--- src/rtl/rst_seq_pkg.sv ---
// Shared definitions for the reset sequencer: reset polarity constants,
// sequencer state encoding and reset-cause codes.
package rst_seq_pkg;

    // Active-low domain reset levels.
    localparam logic RESET_ENABLE  = 1'b0;
    localparam logic RESET_DISABLE = 1'b1;

    // Sequencer states, in release order.
    typedef enum logic [2:0] {
        ST_HOLD      = 3'd0,
        ST_WAIT_LOCK = 3'd1,
        ST_REL_MEM   = 3'd2,
        ST_REL_IO    = 3'd3,
        ST_REL_CPU   = 3'd4,
        ST_RUN       = 3'd5
    } state_t;

    // Reason for the most recent reset sequence.
    typedef enum logic [1:0] {
        CAUSE_POR  = 2'd0,
        CAUSE_LOCK = 2'd1,
        CAUSE_SW   = 2'd2,
        CAUSE_WDT  = 2'd3
    } cause_t;

endpackage

--- src/rtl/rst_seq_sync_ff.sv ---
// Multi-stage flip-flop synchronizer with asynchronous active-low clear.
// Used both for the reset_ release edge and for the asynchronous DCM lock.
module sync_ff #(
    parameter int STAGES = 2
) (
    input  logic clk,
    input  logic arst_n,
    input  logic d_i,
    output logic q_o
);

    logic [STAGES-1:0] sync_q;

    // Shift the input through STAGES flops; cleared while arst_n is low.
    always_ff @(posedge clk or negedge arst_n) begin
        if (!arst_n) begin
            sync_q <= '0;
        end else begin
            sync_q <= {sync_q[STAGES-2:0], d_i};
        end
    end

    assign q_o = sync_q[STAGES-1];

endmodule

--- src/rtl/rst_seq.sv ---
// Reset sequencer: holds mem/io/cpu domain resets while the chip reset or
// DCM lock is bad, then releases them one at a time (mem, io, cpu) spaced
// STAGE_DLY cycles apart. Lock loss, a software request or a watchdog
// timeout re-asserts all three together and restarts the release sequence.
module rst_seq
    import rst_seq_pkg::*;
#(
    parameter int SYNC_STAGES = 2,
    parameter int STAGE_DLY   = 16,
    parameter int WDT_LIMIT   = 65535
) (
    input  logic       clk,
    input  logic       reset_,
    input  logic       locked,
    input  logic       sw_rst_req,
    input  logic       wdt_kick,
    output logic       mem_reset_,
    output logic       io_reset_,
    output logic       cpu_reset_,
    output logic [1:0] rst_cause,
    output logic       seq_busy
);

    localparam logic [7:0]  STAGE_DLY_C = 8'(STAGE_DLY);
    localparam logic [15:0] WDT_LIMIT_C = 16'(WDT_LIMIT);
    localparam bit          WDT_EN      = (WDT_LIMIT != 0);

    logic   rst_sync;
    logic   lock_sync;

    state_t      state_q;
    cause_t      cause_q;
    logic [7:0]  stage_cnt_q;
    logic [15:0] wdt_q;
    logic        mem_rst_q;
    logic        io_rst_q;
    logic        cpu_rst_q;
    logic        busy_q;

    logic   lock_lost;
    logic   wdt_expire;
    logic   sw_req_run;
    logic   abort;
    cause_t abort_cause;

    // reset_ release edge: constant 1 shifted in once reset_ goes high.
    sync_ff #(.STAGES(SYNC_STAGES)) u_rst_sync (
        .clk    (clk),
        .arst_n (reset_),
        .d_i    (1'b1),
        .q_o    (rst_sync)
    );

    // DCM lock status, asynchronous to clk.
    sync_ff #(.STAGES(SYNC_STAGES)) u_lock_sync (
        .clk    (clk),
        .arst_n (reset_),
        .d_i    (locked),
        .q_o    (lock_sync)
    );

    // Re-sequence triggers. WAIT_LOCK is already waiting for lock, so a low
    // lock there is not a new event and leaves rst_cause alone (this keeps a
    // slow-locking DCM at power-up reported as a power/pin reset).
    always_comb begin
        lock_lost   = !lock_sync &&
                      (state_q inside {ST_REL_MEM, ST_REL_IO, ST_REL_CPU, ST_RUN});
        // Expire on the cycle the count would reach the limit, so the resets
        // drop exactly WDT_LIMIT cycles after RUN entry or the last kick.
        wdt_expire  = WDT_EN && (state_q == ST_RUN) && !wdt_kick &&
                      (wdt_q == WDT_LIMIT_C - 16'd1);
        sw_req_run  = (state_q == ST_RUN) && sw_rst_req;
        abort       = lock_lost || wdt_expire || sw_req_run;
        abort_cause = lock_lost  ? CAUSE_LOCK :
                      wdt_expire ? CAUSE_WDT  : CAUSE_SW;
    end

    // Sequencer FSM with registered domain resets, busy flag and cause.
    always_ff @(posedge clk or negedge reset_) begin
        if (!reset_) begin
            state_q     <= ST_HOLD;
            cause_q     <= CAUSE_POR;
            stage_cnt_q <= '0;
            wdt_q       <= '0;
            mem_rst_q   <= RESET_ENABLE;
            io_rst_q    <= RESET_ENABLE;
            cpu_rst_q   <= RESET_ENABLE;
            busy_q      <= 1'b1;
        end else if (abort) begin
            state_q     <= ST_WAIT_LOCK;
            cause_q     <= abort_cause;
            stage_cnt_q <= '0;
            wdt_q       <= '0;
            mem_rst_q   <= RESET_ENABLE;
            io_rst_q    <= RESET_ENABLE;
            cpu_rst_q   <= RESET_ENABLE;
            busy_q      <= 1'b1;
        end else begin
            case (state_q)
                ST_HOLD: begin
                    if (rst_sync) begin
                        state_q <= ST_WAIT_LOCK;
                    end
                end
                ST_WAIT_LOCK: begin
                    if (lock_sync) begin
                        state_q     <= ST_REL_MEM;
                        stage_cnt_q <= STAGE_DLY_C;
                        mem_rst_q   <= RESET_DISABLE;
                    end
                end
                // Counter steps to 0 over STAGE_DLY cycles; leaving on the
                // step that lands on 0 spaces releases exactly STAGE_DLY apart.
                ST_REL_MEM: begin
                    if (stage_cnt_q <= 8'd1) begin
                        state_q     <= ST_REL_IO;
                        stage_cnt_q <= STAGE_DLY_C;
                        io_rst_q    <= RESET_DISABLE;
                    end else begin
                        stage_cnt_q <= stage_cnt_q - 8'd1;
                    end
                end
                ST_REL_IO: begin
                    if (stage_cnt_q <= 8'd1) begin
                        state_q     <= ST_REL_CPU;
                        stage_cnt_q <= STAGE_DLY_C;
                        cpu_rst_q   <= RESET_DISABLE;
                    end else begin
                        stage_cnt_q <= stage_cnt_q - 8'd1;
                    end
                end
                ST_REL_CPU: begin
                    if (stage_cnt_q <= 8'd1) begin
                        state_q     <= ST_RUN;
                        stage_cnt_q <= '0;
                        busy_q      <= 1'b0;
                    end else begin
                        stage_cnt_q <= stage_cnt_q - 8'd1;
                    end
                end
                ST_RUN: begin
                    // Saturate rather than wrap (matters only when disabled).
                    if (wdt_kick) begin
                        wdt_q <= '0;
                    end else if (wdt_q != 16'hFFFF) begin
                        wdt_q <= wdt_q + 16'd1;
                    end
                end
                default: begin
                    state_q <= ST_HOLD;
                end
            endcase
        end
    end

    assign mem_reset_ = mem_rst_q;
    assign io_reset_  = io_rst_q;
    assign cpu_reset_ = cpu_rst_q;
    assign rst_cause  = cause_q;
    assign seq_busy   = busy_q;

endmodule

--- config.mk ---
export PLATFORM = asap7
export DESIGN_NAME = rst_seq
export DESIGN_NICKNAME = d
export VERILOG_FILES = /design/src/rtl/rst_seq_pkg.sv /design/src/rtl/rst_seq_sync_ff.sv /design/src/rtl/rst_seq.sv
export SDC_FILE = /design/constraint.sdc
export NUM_CORES = 1
export LEC_CHECK = 0
export BUFFER_PORTS_ARGS = -buffer_cell BUFx2_ASAP7_75t_R
export CORE_MARGIN = 0.5
export CORE_UTILIZATION = 25
export CORNER = BC
export CTS_CLUSTER_SIZE = 30
export DETAILED_ROUTE_END_ITERATION = 16
export SLEW_MARGIN = 20
export SYNTH_ARGS = -nofsm -noshare
export SYNTH_HDL_FRONTEND = slang
export SYNTH_HIERARCHICAL = 1
export SYNTH_MINIMUM_KEEP_SIZE = 0
export SYNTH_SLANG_ARGS = --single-unit
--- constraint.sdc ---
# times in ps, capacitances in fF
create_clock -name clk -period 525 [get_ports clk]
set_clock_uncertainty 15 [all_clocks]
set_input_delay 52.5 -clock clk [delete_from_list [all_inputs] [get_ports clk]]
set_output_delay 52.5 -clock clk [all_outputs]
set_load 10 [all_outputs]
[After elaboration in Yosys (flattened, before gate mapping)]
Index checks and enable logic that the tools add are counted.
Operators by class
  $lt $le $gt $ge: 1
  reduce and logical (&&, ||, !) cells: 27
  equality and inequality tests: 13
  add/subtract/negate cells: 2
  multiplexer cells: 29
Operator list (count)
  16-bit 2-to-1 mux: 4
  8-bit 2-to-1 mux: 4
  8-bit case mux with 3 select lines: 1
  3-bit 2-to-1 mux: 6
  3-bit case mux with 6 select lines: 1
  16-bit by 1-bit adder with 16-bit output (second input constant): 1
  16-bit == test (second input constant): 1
  16-bit != test (second input constant): 1
  3-bit by 2-bit != test with 1-bit output (second input constant): 5
  2-bit nonzero test: 7
  1-bit 2-to-1 mux: 12
  2-bit AND reduction: 6
  8-bit by 1-bit <= comparator with 1-bit output (second input constant): 1
  4-bit nonzero test: 2
  8-bit by 1-bit subtractor with 8-bit output (second input constant): 1
  3-bit by 2-bit == test with 1-bit output (second input constant): 2
  3-bit == test (second input constant): 2
  6-bit AND reduction: 1
  1-bit logical AND: 4
  3-bit by 1-bit == test with 1-bit output (second input constant): 1
  3-bit logical NOT: 1
  3-bit nonzero test: 1
  1-bit logical NOT: 2
  1-bit logical OR: 2
  other kinds (3): 3
Word-level totals
  bits of input ports: 5
  register bits after elaboration: 37
  output and inout bits: 6

[Longest topological paths before layout]
Gate-level depths: netlist of run 1.
  depth after elaboration: 7
  mapped depth: 8
  mapped depth without buffers: 7

[Hierarchy]
Netlist of run 1, hierarchy kept.
Modules (own cells, without submodules)
  rst_seq: area an instance 29.408 sq um, cells an instance 216, times used 1, sequential area each 12.510 sq um
  sync_ff: area an instance 0.948 sq um, cells an instance 5, times used 2, sequential area each 0.758 sq um

[Least setup slack after synthesis of run 1]
OpenSTA, ideal clock, no wires.
  kind: flip-flop to flip-flop
  start point: register wdt_q[2]
  end point: register wdt_q[1]
  path buffers: 1
  data required time: 495.3 ps
  path slack: 274.4 ps
  cell stages (with the launch flop): 8
  arrival: 220.9 ps
  path through: DFFASRHQNx1 -> OR4x2 -> OR3x1 -> OR4x2 -> NAND2x2 -> BUFx6f -> AO21x1 -> OA21x2
Between the ends
  cells in the longest elaborated chain, start to end: 6
RTL lines
  start: declaration: line rst_seq.sv:34  | logic [15:0] wdt_q;
  start signal: assignment: line rst_seq.sv:146  | wdt_q <= wdt_q + 16'd1;
  16-bit == test: line rst_seq.sv:71  | (wdt_q == WDT_LIMIT_C - 16'd1);
  1-bit logical AND: line rst_seq.sv:70  | wdt_expire = WDT_EN && (state_q == ST_RUN) && !wdt_kick &&
  1-bit logical OR (2 in series): line rst_seq.sv:73  | abort = lock_lost || wdt_expire || sw_req_run;
  3-bit nonzero test (no source line) or 2-bit nonzero test (tied branches)
  2-bit AND reduction (no source line)
Parallel ways exist; a longest one is shown, timed or not.
A chain may end at the register's enable or synchronous reset.

[Final worst setup path of run 1]
  start point: register wdt_q[0]
  end point: register wdt_q[14]
Between the ends
  cells in the longest elaborated chain, start to end: 6
RTL lines
  parallel branches: the longest is 6 deep, another holds 16-bit by 1-bit adder with 16-bit output
Several ways; the timed one is not identified. The select of a mux whose other input is x is not followed.

==> results.sh, run 1 <==
export IMPL_status="finished clean"
export IMPL_placementRows=41
export IMPL_synthesis_area_um2=31.3
export IMPL_crit_path_top_delay_cell="DFFASRHQNx1_ASAP7_75t_R"
export IMPL_cts_inserted_buffers=5
export IMPL_antennaDiodeCount=0
export IMPL_root_buffer="BUFx4_ASAP7_75t_R"
export IMPL_die_w_um=12.2
export IMPL_clk_insertion_delay_late_ps=42
export IMPL_synthArstFlopShare_pct=100
export IMPL_final_seq_area_um2=14.0
export IMPL_final_design_area_no_fill_um2=36.3
export IMPL_post_synth_fa_ha_maj_area_fraction_pct=0
export IMPL_yosysWarningCount=34
export IMPL_dominantRegCellSynth="DFFASRHQNx1_ASAP7_75t_R"
export IMPL_per_instance_average_area_after_synthesis_um2=0.139
export IMPL_route_vias_total=2176
export IMPL_layout_drive_gt1_share_pct=25.4
export IMPL_hpwlAfterDp_um=373
export IMPL_power_density_cell_area_mw_per_mm2=14800
export IMPL_detailed_place_area_um2=35.2
export IMPL_initial_utilization_pct=25.4
export IMPL_critPathRequiredTime_ps=538
export IMPL_flow_area_growth_from_synthesis_pct=16.0
export IMPL_worst_setup_hold_path_clk_slew_ps=17
export IMPL_first_iter_violations=78
export IMPL_detail_route_antenna_nets=0
export IMPL_area_occupied_by_multi_input_gates_um2=15.0
export IMPL_main_combinational_cell_family_by_area_after_synthesis="simple AND/OR/NAND/NOR gates"
export IMPL_fillers=580
export IMPL_worstMarginPinSlew_ps=126
export IMPL_overflow=0
export IMPL_cpLargestDelayFamily="simple AND/OR/NAND/NOR gates"
export IMPL_core_area_um2=123
export IMPL_cellLeakagePower_nw=16.5
export IMPL_global_route_usage_total_pct=4.77
export IMPL_report_final_setup_viol=0
export IMPL_layout_min_cycle_time_ps=271
export IMPL_synth_compound_area_share_pct=22.9
export IMPL_report_final_hold_viol_count=0
export IMPL_crit_path_end="wdt_q[14]"
export IMPL_post_route_drc_count=0
export IMPL_post_place_cells=345
export IMPL_crit_chain="OR4x2 -> OR3x1 -> OR4x2 -> NAND2x2 -> AO21x1 -> AO32x1"
export IMPL_sequential_to_total_area_share_from_yosys_stat_pct=44.8
export IMPL_cts_max_level=2
export IMPL_sum_of_routed_wire_length_over_all_layers_um=548
export IMPL_drt_pre_antenna_iters=3
export IMPL_fin_setup_tns_ps=0
export IMPL_synth_simple_gate_area_share_pct=23.8
export IMPL_postSynthCellCount=226
export IMPL_criticalPathCategory="reg2reg"
export IMPL_dr_vias_cell=6.15
export IMPL_max_cap_viols=0
export IMPL_cp_end_kind="flip-flop"
export IMPL_grt_pass1_vias=2017
export IMPL_final_min_period_over_clock_period_pct=51.6
export IMPL_ys_seq_elements=37
export IMPL_port_buffers=10
export IMPL_post_cts_resize_count=0
export IMPL_die_ht_um=12.2
export IMPL_vdd_ir_drop_max_mv=3.69
export IMPL_reg2reg_setup_slack_ps=254
export IMPL_cts_max_path_buffers=2
export IMPL_final_net_count=276
export IMPL_rr_worst_depth=6
export IMPL_grt_start_max_net_pins=38
export IMPL_crit_top_cell="OR4x2_ASAP7_75t_R"
export IMPL_worst_setup_path_startpoint="wdt_q[0]"
export IMPL_crit_reg2reg_launch="wdt_q[0]"
export IMPL_instances_no_fill=354
export IMPL_maxSlewViolCount=0
export IMPL_postLayoutCoreUtil_pct=29.5
export IMPL_cp_start_kind="flip-flop"
export IMPL_critPathBufInv=0
export IMPL_worstReg2RegEnd="wdt_q[14]"
export IMPL_tritoncts_num_sinks=37
export IMPL_worstSetupPathDepth=6
export IMPL_grt_setup_unrepaired="false"
export IMPL_maxSlewHeadroom_pct=60.7
export IMPL_i_o_pin_count=11
export IMPL_synth_distinct_cells=35
export IMPL_critical_path_arrival_ps=284
export IMPL_critical_path_max_fanout=17
export IMPL_synth_xor_area_share_pct=1.02
export IMPL_place_gp_congestion=0.531
export IMPL_worst_hold_path_type="in2reg"
export IMPL_max_stage_delay_ps=60
export IMPL_grt_first_pass_wirelength_um=919
export IMPL_die_area_um2=149
export IMPL_avgRoutedWirePerCell_um=1.55
export IMPL_fmax_mhz=3690
export IMPL_clock_tree_from_tritoncts="done"
what timing repair did:
item | CTS | global route
hold endpoints to repair | 1 | 0
hold buffers | 1 | 0
setup buffers | 0 | 0
state kept, by name, summed over array words and instances (netlist names):
| name | cells |
|---|---|
| stage_cnt_q | 8 |
| u_rst_sync/sync_q | 2 |
| state_q | 3 |
| io_reset_ | 1 |
| cpu_reset_ | 1 |
| mem_reset_ | 1 |
| seq_busy | 1 |
| u_lock_sync/sync_q | 2 |
| rst_cause | 2 |
| wdt_q | 16 |
worst min-delay path by stage:
stage,startpoint,end,depth (start not counted)
floorplan,reset_,seq_busy,0
global placement,u_rst_sync/sync_q[0],u_rst_sync/sync_q[1],1
detailed placement,u_lock_sync/sync_q[0],u_lock_sync/sync_q[1],1
CTS,locked,u_lock_sync/sync_q[0],2
global route,locked,u_lock_sync/sync_q[0],2
finish,locked,u_lock_sync/sync_q[0],2
layout by cell type (no fill, tap or decap):
cell,synthesis,layout
OAI21x1_ASAP7_75t_R,6,6
OAI22x1_ASAP7_75t_R,2,2
OR3x1_ASAP7_75t_R,5,5
AOI21x1_ASAP7_75t_R,7,7
NAND2x2_ASAP7_75t_R,1,1
NAND2x1_ASAP7_75t_R,13,13
OA22x2_ASAP7_75t_R,1,1
NOR2x1_ASAP7_75t_R,13,13
AND3x1_ASAP7_75t_R,8,8
BUFx2_ASAP7_75t_R,4,12
OR3x4_ASAP7_75t_R,2,2
INVx1_ASAP7_75t_R,26,26
TIEHIx1_ASAP7_75t_R,3,38
AO221x2_ASAP7_75t_R,1,1
OR5x1_ASAP7_75t_R,1,1
OA21x2_ASAP7_75t_R,15,15
XOR2x2_ASAP7_75t_R,1,1
AO32x1_ASAP7_75t_R,9,9
AOI211x1_ASAP7_75t_R,2,2
INVx3_ASAP7_75t_R,4,4
OA211x2_ASAP7_75t_R,1,1
DFFASRHQNx1_ASAP7_75t_R,37,37
AND2x2_ASAP7_75t_R,12,12
OR4x2_ASAP7_75t_R,3,3
OR4x1_ASAP7_75t_R,5,5
AND3x2_ASAP7_75t_R,1,1
AND4x1_ASAP7_75t_R,6,6
NAND3x1_ASAP7_75t_R,1,1
AO21x1_ASAP7_75t_R,23,23
BUFx4_ASAP7_75t_R,0,5
XNOR2x2_ASAP7_75t_R,1,1
BUFx12_ASAP7_75t_R,0,2
OR3x2_ASAP7_75t_R,1,1
OR2x2_ASAP7_75t_R,6,6
AND5x1_ASAP7_75t_R,1,1
per-layer routing:
metal	track usage, %	wire length [µm]
M2	11.3	225
M3	9.35	268
M4	1.61	41
M5	1.18	12
M6	0	0
M7	0	0
cell families (layout without fill, tap and decap cells):
family / count (synthesis) / after routing
buf+inv: 38 / 49
other cells: 3 / 38
flops: 37 / 37
compound gates: 67 / 67
xor+xnor: 2 / 2
simple gates: 79 / 79
synthesized netlist by cell type, types with 2 or more instances:
master	count	area (µm²)
DFFASRHQNx1_ASAP7_75t_R	37	14.0
OR4x2_ASAP7_75t_R	3	0.350
TIEHIx1_ASAP7_75t_R	3	0.131
OR4x1_ASAP7_75t_R	5	0.510
AOI21x1_ASAP7_75t_R	7	0.816
OR3x4_ASAP7_75t_R	2	0.262
BUFx2_ASAP7_75t_R	4	0.292
AO21x1_ASAP7_75t_R	23	2.01
OAI22x1_ASAP7_75t_R	2	0.292
AO32x1_ASAP7_75t_R	9	1.05
NOR2x1_ASAP7_75t_R	13	1.14
INVx1_ASAP7_75t_R	26	1.14
OA21x2_ASAP7_75t_R	15	1.53
BUFx3_ASAP7_75t_R	2	0.175
NAND2x1_ASAP7_75t_R	13	1.14
AND3x1_ASAP7_75t_R	8	0.700
OAI21x1_ASAP7_75t_R	6	0.700
OR3x1_ASAP7_75t_R	5	0.437
AOI211x1_ASAP7_75t_R	2	0.350
BUFx6f_ASAP7_75t_R	2	0.292
INVx3_ASAP7_75t_R	4	0.292
AND2x2_ASAP7_75t_R	12	1.05
OR2x2_ASAP7_75t_R	6	0.525
AND4x1_ASAP7_75t_R	6	0.612
layout make-up:
cell class                      count  area share [%]
Clock buffer                        8            2.89
Tap cell                           82            6.58
Sequential cell                    37            38.6
Tie cell                           38            4.58
Multi-Input combinational cell    148            41.2
Timing Repair Buffer               11            2.21
Inverter                           30            3.93
stage by stage:
stage,setup WS [ps],hold WS [ps],power (mW)
floorplan,274,11.7,0.431
global placement,259,19.3,0.453
detailed placement,257,19.9,0.454
CTS,253,4.20,0.541
global route,246,2.60,0.559
finish,254,4.18,0.539
power by group:
part	switching [mW]	internal [mW]	total [mW]
logic	0.167	0.130	0.297
registers	0.0342	0.121	0.155
clock network	0.0360	0.0508	0.0868
(Power assumes the default switching activity.)
==> run 2, diff against run 1 <==
--- a/config.mk
+++ b/config.mk
@@ -5,6 +5,7 @@
 export SDC_FILE = /design/constraint.sdc
 export NUM_CORES = 1
 export LEC_CHECK = 0
+export ABC_AREA = 1
 export BUFFER_PORTS_ARGS = -buffer_cell BUFx2_ASAP7_75t_R
 export CORE_MARGIN = 0.5
 export CORE_UTILIZATION = 25
==> constraint.sdc (replaced) <==
# times in ps, capacitances in fF
create_clock -name clk -period 260 [get_ports clk]
set_clock_uncertainty 15 [all_clocks]
set_input_delay 26 -clock clk [delete_from_list [all_inputs] [get_ports clk]]
set_output_delay 26 -clock clk [all_outputs]
set_load 10 [all_outputs]
==> results.sh, run 2 <==
export IMPL_status="finished clean"
export IMPL_worstReg2RegEnd="wdt_q[15]"
export IMPL_dr_vias_cell=5.53
export IMPL_flip_flop_count_of_the_largest_register_after_layout=16
export IMPL_crit_path_end="wdt_q[15]"
export IMPL_first_iter_violations=15
export IMPL_final_net_count=374
export IMPL_max_cap_viols=0
export IMPL_route_vias_total=2544
export IMPL_placementRows=45
export IMPL_global_route_usage_m2_pct=11.7
export IMPL_synth_most_common_cell="NAND2x1_ASAP7_75t_R"
export IMPL_grt_m4_usage_pct=1.41
export IMPL_die_w_um=13.4
export IMPL_post_route_drc_count=0
export IMPL_die_area_um2=180
export IMPL_core_area_um2=150
export IMPL_hold_ws_ps=4.89
export IMPL_crit_top_cell="NAND2x1_ASAP7_75t_R"
export IMPL_grt_setup_unrepaired="false"
export IMPL_report_final_setup_viol=0
export IMPL_synth_area_leaders="DFFASRHQNx1_ASAP7_75t_R, NAND2x1_ASAP7_75t_R, NOR2x1_ASAP7_75t_R"
export IMPL_netlist_top_cells_count="NAND2x1_ASAP7_75t_R, NOR2x1_ASAP7_75t_R, DFFASRHQNx1_ASAP7_75t_R, INVx1_ASAP7_75t_R, OAI21x1_ASAP7_75t_R"
export IMPL_hpwlAfterDp_um=501
export IMPL_post_place_ws_ps=2.05
export IMPL_grt_start_max_net_pins=24
export IMPL_cts_max_level=2
export IMPL_maxSlewViolCount=0
export IMPL_criticalPathCategory="reg2reg"
export IMPL_worstMarginPinSlew_ps=64.6
export IMPL_worst_setup_hold_path_clk_slew_ps=17
export IMPL_clk_insertion_delay_late_ps=43
export IMPL_critPathBufInv=0
export IMPL_worst_hold_path_type="in2reg"
export IMPL_port_buffers=10
export IMPL_max_stage_delay_ps=55
export IMPL_avgRoutedWirePerCell_um=1.43
export IMPL_synth_largest_type_area_fraction_pct=36.4
export IMPL_root_buffer="BUFx4_ASAP7_75t_R"
export IMPL_maxSlewHeadroom_pct=79.8
export IMPL_synthArstFlopShare_pct=100
export IMPL_setup_ws_ps=12.1
export IMPL_cp_end_kind="flip-flop"
export IMPL_fin_setup_tns_ps=0
export IMPL_i_o_pin_count=11
export IMPL_postSynthCellCount=298
export IMPL_mostFrequentLayoutCell="NAND2x1_ASAP7_75t_R"
export IMPL_worst_setup_path_startpoint="wdt_q[0]"
export IMPL_synth_distinct_cells=27
export IMPL_cp_start_kind="flip-flop"
export IMPL_reg2reg_setup_slack_ps=12
export IMPL_place_gp_congestion=0.514
export IMPL_yosysWarningCount=34
export IMPL_crit_path_top_delay_cell="DFFASRHQNx1_ASAP7_75t_R"
export IMPL_cpLargestDelayFamily="simple AND/OR/NAND/NOR gates"
export IMPL_postLayoutCoreUtil_pct=30.5
export IMPL_global_route_usage_total_pct=4.87
export IMPL_overflow=0
export IMPL_grt_use_m3_pct=9.63
export IMPL_crit_chain="NOR2x1 -> NAND2x1 -> NOR2x1 -> NAND2x1 -> NOR2x1 -> NAND2x1 -> XOR2x2 -> NAND2x1 -> AOI21x1"
export IMPL_vdd_ir_drop_max_mv=4.82
export IMPL_synthesis_area_um2=38.5
export IMPL_globalRoute_busiestLayer="M2"
export IMPL_layout_common_cells="NAND2x1_ASAP7_75t_R, NOR2x1_ASAP7_75t_R, TIEHIx1_ASAP7_75t_R"
export IMPL_critical_path_max_fanout=6
export IMPL_per_instance_average_area_after_synthesis_um2=0.129
export IMPL_critical_path_arrival_ps=262
export IMPL_ys_seq_elements=37
export IMPL_layout_drive_gt1_share_pct=23.5
export IMPL_sum_of_routed_wire_length_over_all_layers_um=659
export IMPL_rr_worst_depth=9
export IMPL_grt_first_pass_wirelength_um=1130
export IMPL_sequential_to_total_area_share_from_yosys_stat_pct=36.4
export IMPL_initial_utilization_pct=25.6
export IMPL_power_density_cell_area_mw_per_mm2=24000
export IMPL_fillers=705
export IMPL_die_ht_um=13.4
export IMPL_hold_depth=4
export IMPL_flow_area_growth_from_synthesis_pct=18.8
export IMPL_antennaDiodeCount=0
export IMPL_critPathRequiredTime_ps=274
export IMPL_cellLeakagePower_nw=23.4
export IMPL_drt_pre_antenna_iters=4
export IMPL_cts_max_path_buffers=2
export IMPL_clock_tree_from_tritoncts="done"
export IMPL_detail_route_antenna_nets=0
export IMPL_tritoncts_num_sinks=37
export IMPL_crit_reg2reg_launch="wdt_q[0]"
export IMPL_dominantRegCellSynth="DFFASRHQNx1_ASAP7_75t_R"
export IMPL_worstSetupPathDepth=9
export IMPL_report_final_hold_viol_count=0
export IMPL_cts_inserted_buffers=5
export IMPL_layout_top_registers="wdt_q (16), stage_cnt_q (8), state_q (3)"
export IMPL_final_min_period_over_clock_period_pct=95.3
export IMPL_layout_min_cycle_time_ps=248
export IMPL_grt_pass1_vias=2416
export IMPL_max_flop_register="wdt_q"
export IMPL_fmax_mhz=4030
export IMPL_synth_largest_area_cell="DFFASRHQNx1_ASAP7_75t_R"
## run 2: cell count changes after synthesis, sizes merged, moves of 4 or more
cell   before  now
NAND2      14   66
NOR2       13   45
OAI21       6   30
INV        30   43
OA21       15    4
AO21       23   13
XOR2        1   11
AO32        9    0
OR3         8    0
OR2         6    0
AND3        9    4
AND4        6    2
NAND3       1    5
## run 2: final cells by class
type / instances / area (µm²) / area share (%)
multi-input cells: 208 / 21.4 / 46.8
clock buffers: 6 / 0.744 / 1.62
flip-flops and latches: 37 / 14.0 / 30.6
repair buffers: 36 / 3.00 / 6.56
inverters: 43 / 2.16 / 4.71
clock inverters: 2 / 0.146 / 0.318
well taps: 90 / 2.62 / 5.73
tie cells: 38 / 1.66 / 3.63
## run 2: worst min-delay path by stage
stage / startpoint / end
6_report: sw_rst_req / rst_cause[0]
3_3_place_gp: locked / u_lock_sync/sync_q[0]
4_1_cts: locked / u_lock_sync/sync_q[0]
3_5_place_dp: locked / u_lock_sync/sync_q[0]
5_1_grt: sw_rst_req / rst_cause[0]
2_1_floorplan: reset_ / seq_busy
## run 2: cell families after synthesis
kind of cell | after synthesis | share of synthesized area (%)
xor gates and xnor gates | 14 | 5.83
buffers and inverters | 50 | 7.68
and+or+nand+nor | 141 | 34.8
DFF | 37 | 36.4
AOI/OAI and AO/OA | 53 | 15.0
other | 3 | 0.341
## run 2: report_power, final
group | switching (mW) | total (mW) | leakage, nW | internal [mW]
Sequential | 0.0456 | 0.279 | 4.00 | 0.234
Clock | 0.0784 | 0.154 | 0.707 | 0.0760
Combinational | 0.411 | 0.667 | 18.7 | 0.257
## run 2: per-layer routing
| layer | up-vias | share of wire [%] | wire length, µm |
|---|---|---|---|
| M1 | 1026 | - | - |
| M5 | 0 | 1.2 | 8 |
| M7 | - | 0 | 0 |
| M3 | 56 | 50 | 332 |
| M6 | 0 | 0 | 0 |
| M2 | 1447 | 44 | 292 |
| M4 | 15 | 3.8 | 25 |
## run 2: stage by stage
step | cells | instance area [µm²] | power [mW]
detailed placement | 441 | 44.0 | 0.936
CTS | 456 | 45.4 | 1.09
floorplan | 333 | 40.1 | 0.855
global placement | 441 | 44.0 | 0.934
finish | 460 | 45.8 | 1.10
global route | 460 | 45.8 | 1.15
## run 2: tightest hold or removal path, delay by kind of cell
family,cells,cell delay (ps)
compound gates,1,16
simple gates,1,10
buf+inv,2,22
## run 2: timing repair
action / 4_1_cts / 5_1_grt
hold endpoints to repair: 16 / 1
setup buffers: 0 / 3
cloned: 0 / 0
hold buffers: 7 / 1
setup endpoints to repair: 1 / 16
gates resized for setup: 1 / 0
==> run 3, diff against run 2 <==
--- a/config.mk
+++ b/config.mk
@@ -5,13 +5,14 @@
 export SDC_FILE = /design/constraint.sdc
 export NUM_CORES = 1
 export LEC_CHECK = 0
-export ABC_AREA = 1
+export ABC_AREA = 0
 export BUFFER_PORTS_ARGS = -buffer_cell BUFx2_ASAP7_75t_R
 export CORE_MARGIN = 0.5
 export CORE_UTILIZATION = 25
 export CORNER = BC
 export CTS_CLUSTER_SIZE = 30
 export DETAILED_ROUTE_END_ITERATION = 16
+export PLACE_DENSITY_LB_ADDON = 0.1
 export SLEW_MARGIN = 20
 export SYNTH_ARGS = -nofsm -noshare
 export SYNTH_HDL_FRONTEND = slang
==> constraint.sdc (replaced) <==
# times in ps, capacitances in fF
create_clock -name clk -period 260 [get_ports clk]
set_clock_uncertainty 15 [all_clocks]
set_input_delay 26 -clock clk [delete_from_list [all_inputs] [get_ports clk]]
set_output_delay 26 -clock clk [all_outputs]
set_load 1 [all_outputs]
==> results.sh, run 3 (synthesis results as in run 1) <==
export IMPL_grt_start_max_net_pins=25
export IMPL_fmax_mhz=4000
export IMPL_antennaDiodeCount=0
export IMPL_cts_inserted_buffers=5
export IMPL_fin_setup_tns_ps=0
export IMPL_worst_setup_hold_path_clk_slew_ps=18
export IMPL_area_occupied_by_multi_input_gates_um2=15.0
export IMPL_critical_path_arrival_ps=266
export IMPL_status="finished clean"
export IMPL_detailed_place_area_um2=36.5
export IMPL_power_density_cell_area_mw_per_mm2=28200
export IMPL_cp_start_kind="flip-flop"
export IMPL_core_area_um2=123
export IMPL_critPathBufInv=0
export IMPL_overall_power_mw=1.08
export IMPL_i_o_pin_count=11
export IMPL_cp_end_kind="flip-flop"
export IMPL_max_cap_viols=0
export IMPL_sum_of_routed_wire_length_over_all_layers_um=652
export IMPL_port_buffers=10
export IMPL_worstMarginPinSlew_ps=88.6
export IMPL_final_net_count=299
export IMPL_post_cts_setup_buffers=0
export IMPL_placementRows=41
export IMPL_vdd_ir_drop_max_mv=5.60
export IMPL_cpLargestDelayFamily="simple AND/OR/NAND/NOR gates"
export IMPL_dr_vias_cell=5.86
export IMPL_cellLeakagePower_nw=18.5
export IMPL_hpwlAfterDp_um=454
export IMPL_maxSlewViolCount=0
export IMPL_cts_max_level=2
export IMPL_root_buffer="BUFx4_ASAP7_75t_R"
export IMPL_avgRoutedWirePerCell_um=1.73
export IMPL_overflow=0
export IMPL_tritoncts_num_sinks=37
export IMPL_grt_pass1_vias=2045
export IMPL_flow_area_growth_from_synthesis_pct=22.0
export IMPL_max_stage_delay_ps=51
export IMPL_post_route_drc_count=0
export IMPL_final_design_area_no_fill_um2=38.2
export IMPL_detail_route_antenna_nets=0
export IMPL_critPathRequiredTime_ps=276
export IMPL_post_cts_resize_count=0
export IMPL_fillers=606
export IMPL_layout_top_registers="wdt_q (16), stage_cnt_q (8), state_q (3)"
export IMPL_layout_min_cycle_time_ps=250
export IMPL_route_vias_total=2211
export IMPL_critical_path_max_fanout=17
export IMPL_clk_insertion_delay_late_ps=43
export IMPL_die_area_um2=149
export IMPL_report_final_hold_viol_count=0
export IMPL_flip_flop_count_of_the_largest_register_after_layout=16
export IMPL_crit_top_cell="OR4x1_ASAP7_75t_R"
export IMPL_report_final_setup_viol=0
export IMPL_initial_utilization_pct=25.4
export IMPL_grt_setup_unrepaired="false"
export IMPL_max_flop_register="wdt_q"
export IMPL_mostFrequentLayoutCell="TIEHIx1_ASAP7_75t_R"
export IMPL_crit_path_top_delay_cell="DFFASRHQNx1_ASAP7_75t_R"
export IMPL_criticalPathCategory="reg2reg"
export IMPL_maxSlewHeadroom_pct=72.3
export IMPL_grt_first_pass_wirelength_um=1050
export IMPL_final_seq_area_um2=14.0
export IMPL_postLayoutCoreUtil_pct=31.0
export IMPL_instances_no_fill=377
export IMPL_drt_pre_antenna_iters=2
export IMPL_crit_chain="OR4x1 -> OR4x1 -> OR4x2 -> NAND2x2 -> AO21x1 -> AO32x1"
export IMPL_layout_drive_gt1_share_pct=31.2
export IMPL_rr_worst_depth=6
export IMPL_worstSetupPathDepth=6
export IMPL_first_iter_violations=55
export IMPL_die_w_um=12.2
export IMPL_layout_common_cells="TIEHIx1_ASAP7_75t_R, DFFASRHQNx1_ASAP7_75t_R, INVx1_ASAP7_75t_R"
export IMPL_cts_max_path_buffers=2
export IMPL_clock_tree_from_tritoncts="done"
export IMPL_worst_hold_path_type="in2async"
export IMPL_die_ht_um=12.2
export IMPL_place_gp_congestion=0.512
export IMPL_post_place_cells=360
export IMPL_global_route_usage_total_pct=5.78
export IMPL_final_min_period_over_clock_period_pct=96.1
run 3: changes by cell type in the layout (fill, tap and decap cells not counted), sizes merged, moves of 4 or more:
| cell | previous run | this run |
|---|---|---|
| AND3 | 4 | 9 |
| AND4 | 2 | 6 |
| AO21 | 13 | 23 |
| AO32 | 0 | 9 |
| INV | 45 | 31 |
| NAND2 | 66 | 14 |
| NAND3 | 5 | 1 |
| NOR2 | 45 | 13 |
| OA21 | 4 | 15 |
| OAI21 | 30 | 6 |
| OR2 | 0 | 6 |
| OR3 | 0 | 8 |
| XOR2 | 11 | 1 |
run 3: layout make-up:
cell class | count | share of cell area [%]
multi-input combinational | 148 | 39.2
tap | 82 | 6.26
inverter | 30 | 3.74
clock buffer | 7 | 2.41
timing repair buffer | 34 | 7.06
tie | 38 | 4.35
clock inverter | 1 | 0.267
sequential | 37 | 36.7
run 3: through the flow:
step,setup slack (ps),hold WS [ps]
2_1_floorplan,9.41,-14.8
3_3_place_gp,12.9,12.3
3_5_place_dp,12.7,12.4
4_1_cts,10.3,9.98
5_1_grt,3.01,9.45
6_report,10.2,9.23
run 3: metal layers:
metal / global-route usage [%] / wire, µm
M2: 13.6 / 295
M3: 11.1 / 317
M4: 1.98 / 26
M5: 1.71 / 13
M6: 0 / 0
M7: 0 / 0
run 3: worst min-delay path, stage by stage:
cell and delay [ps]:
BUFx2_ASAP7_75t_R 10, BUFx2_ASAP7_75t_R 11, BUFx2_ASAP7_75t_R 11, BUFx2_ASAP7_75t_R 14, BUFx2_ASAP7_75t_R 16
run 3: timing repair:
item,CTS,global route
hold buffers,9,0
endpoints found under the hold margin,26,0
setup endpoints to repair,0,0
run 3: final timing paths:
path	slack [ps]	end	start
min reg2reg	20	u_rst_sync/sync_q[1]	u_rst_sync/sync_q[0]
max in group asynchronous	178	stage_cnt_q[0]	reset_
max	10	wdt_q[14]	wdt_q[11]
min	9	seq_busy	reset_
max reg2reg	10	wdt_q[14]	wdt_q[11]
min in group clk	12	u_lock_sync/sync_q[0]	locked
run 3: power breakdown:
group	switching [mW]	internal (mW)	leakage, nW
Combinational	0.325	0.291	13.7
Clock	0.0820	0.0923	0.843
Sequential	0.0436	0.243	4.01
Total	0.450	0.627	18.5
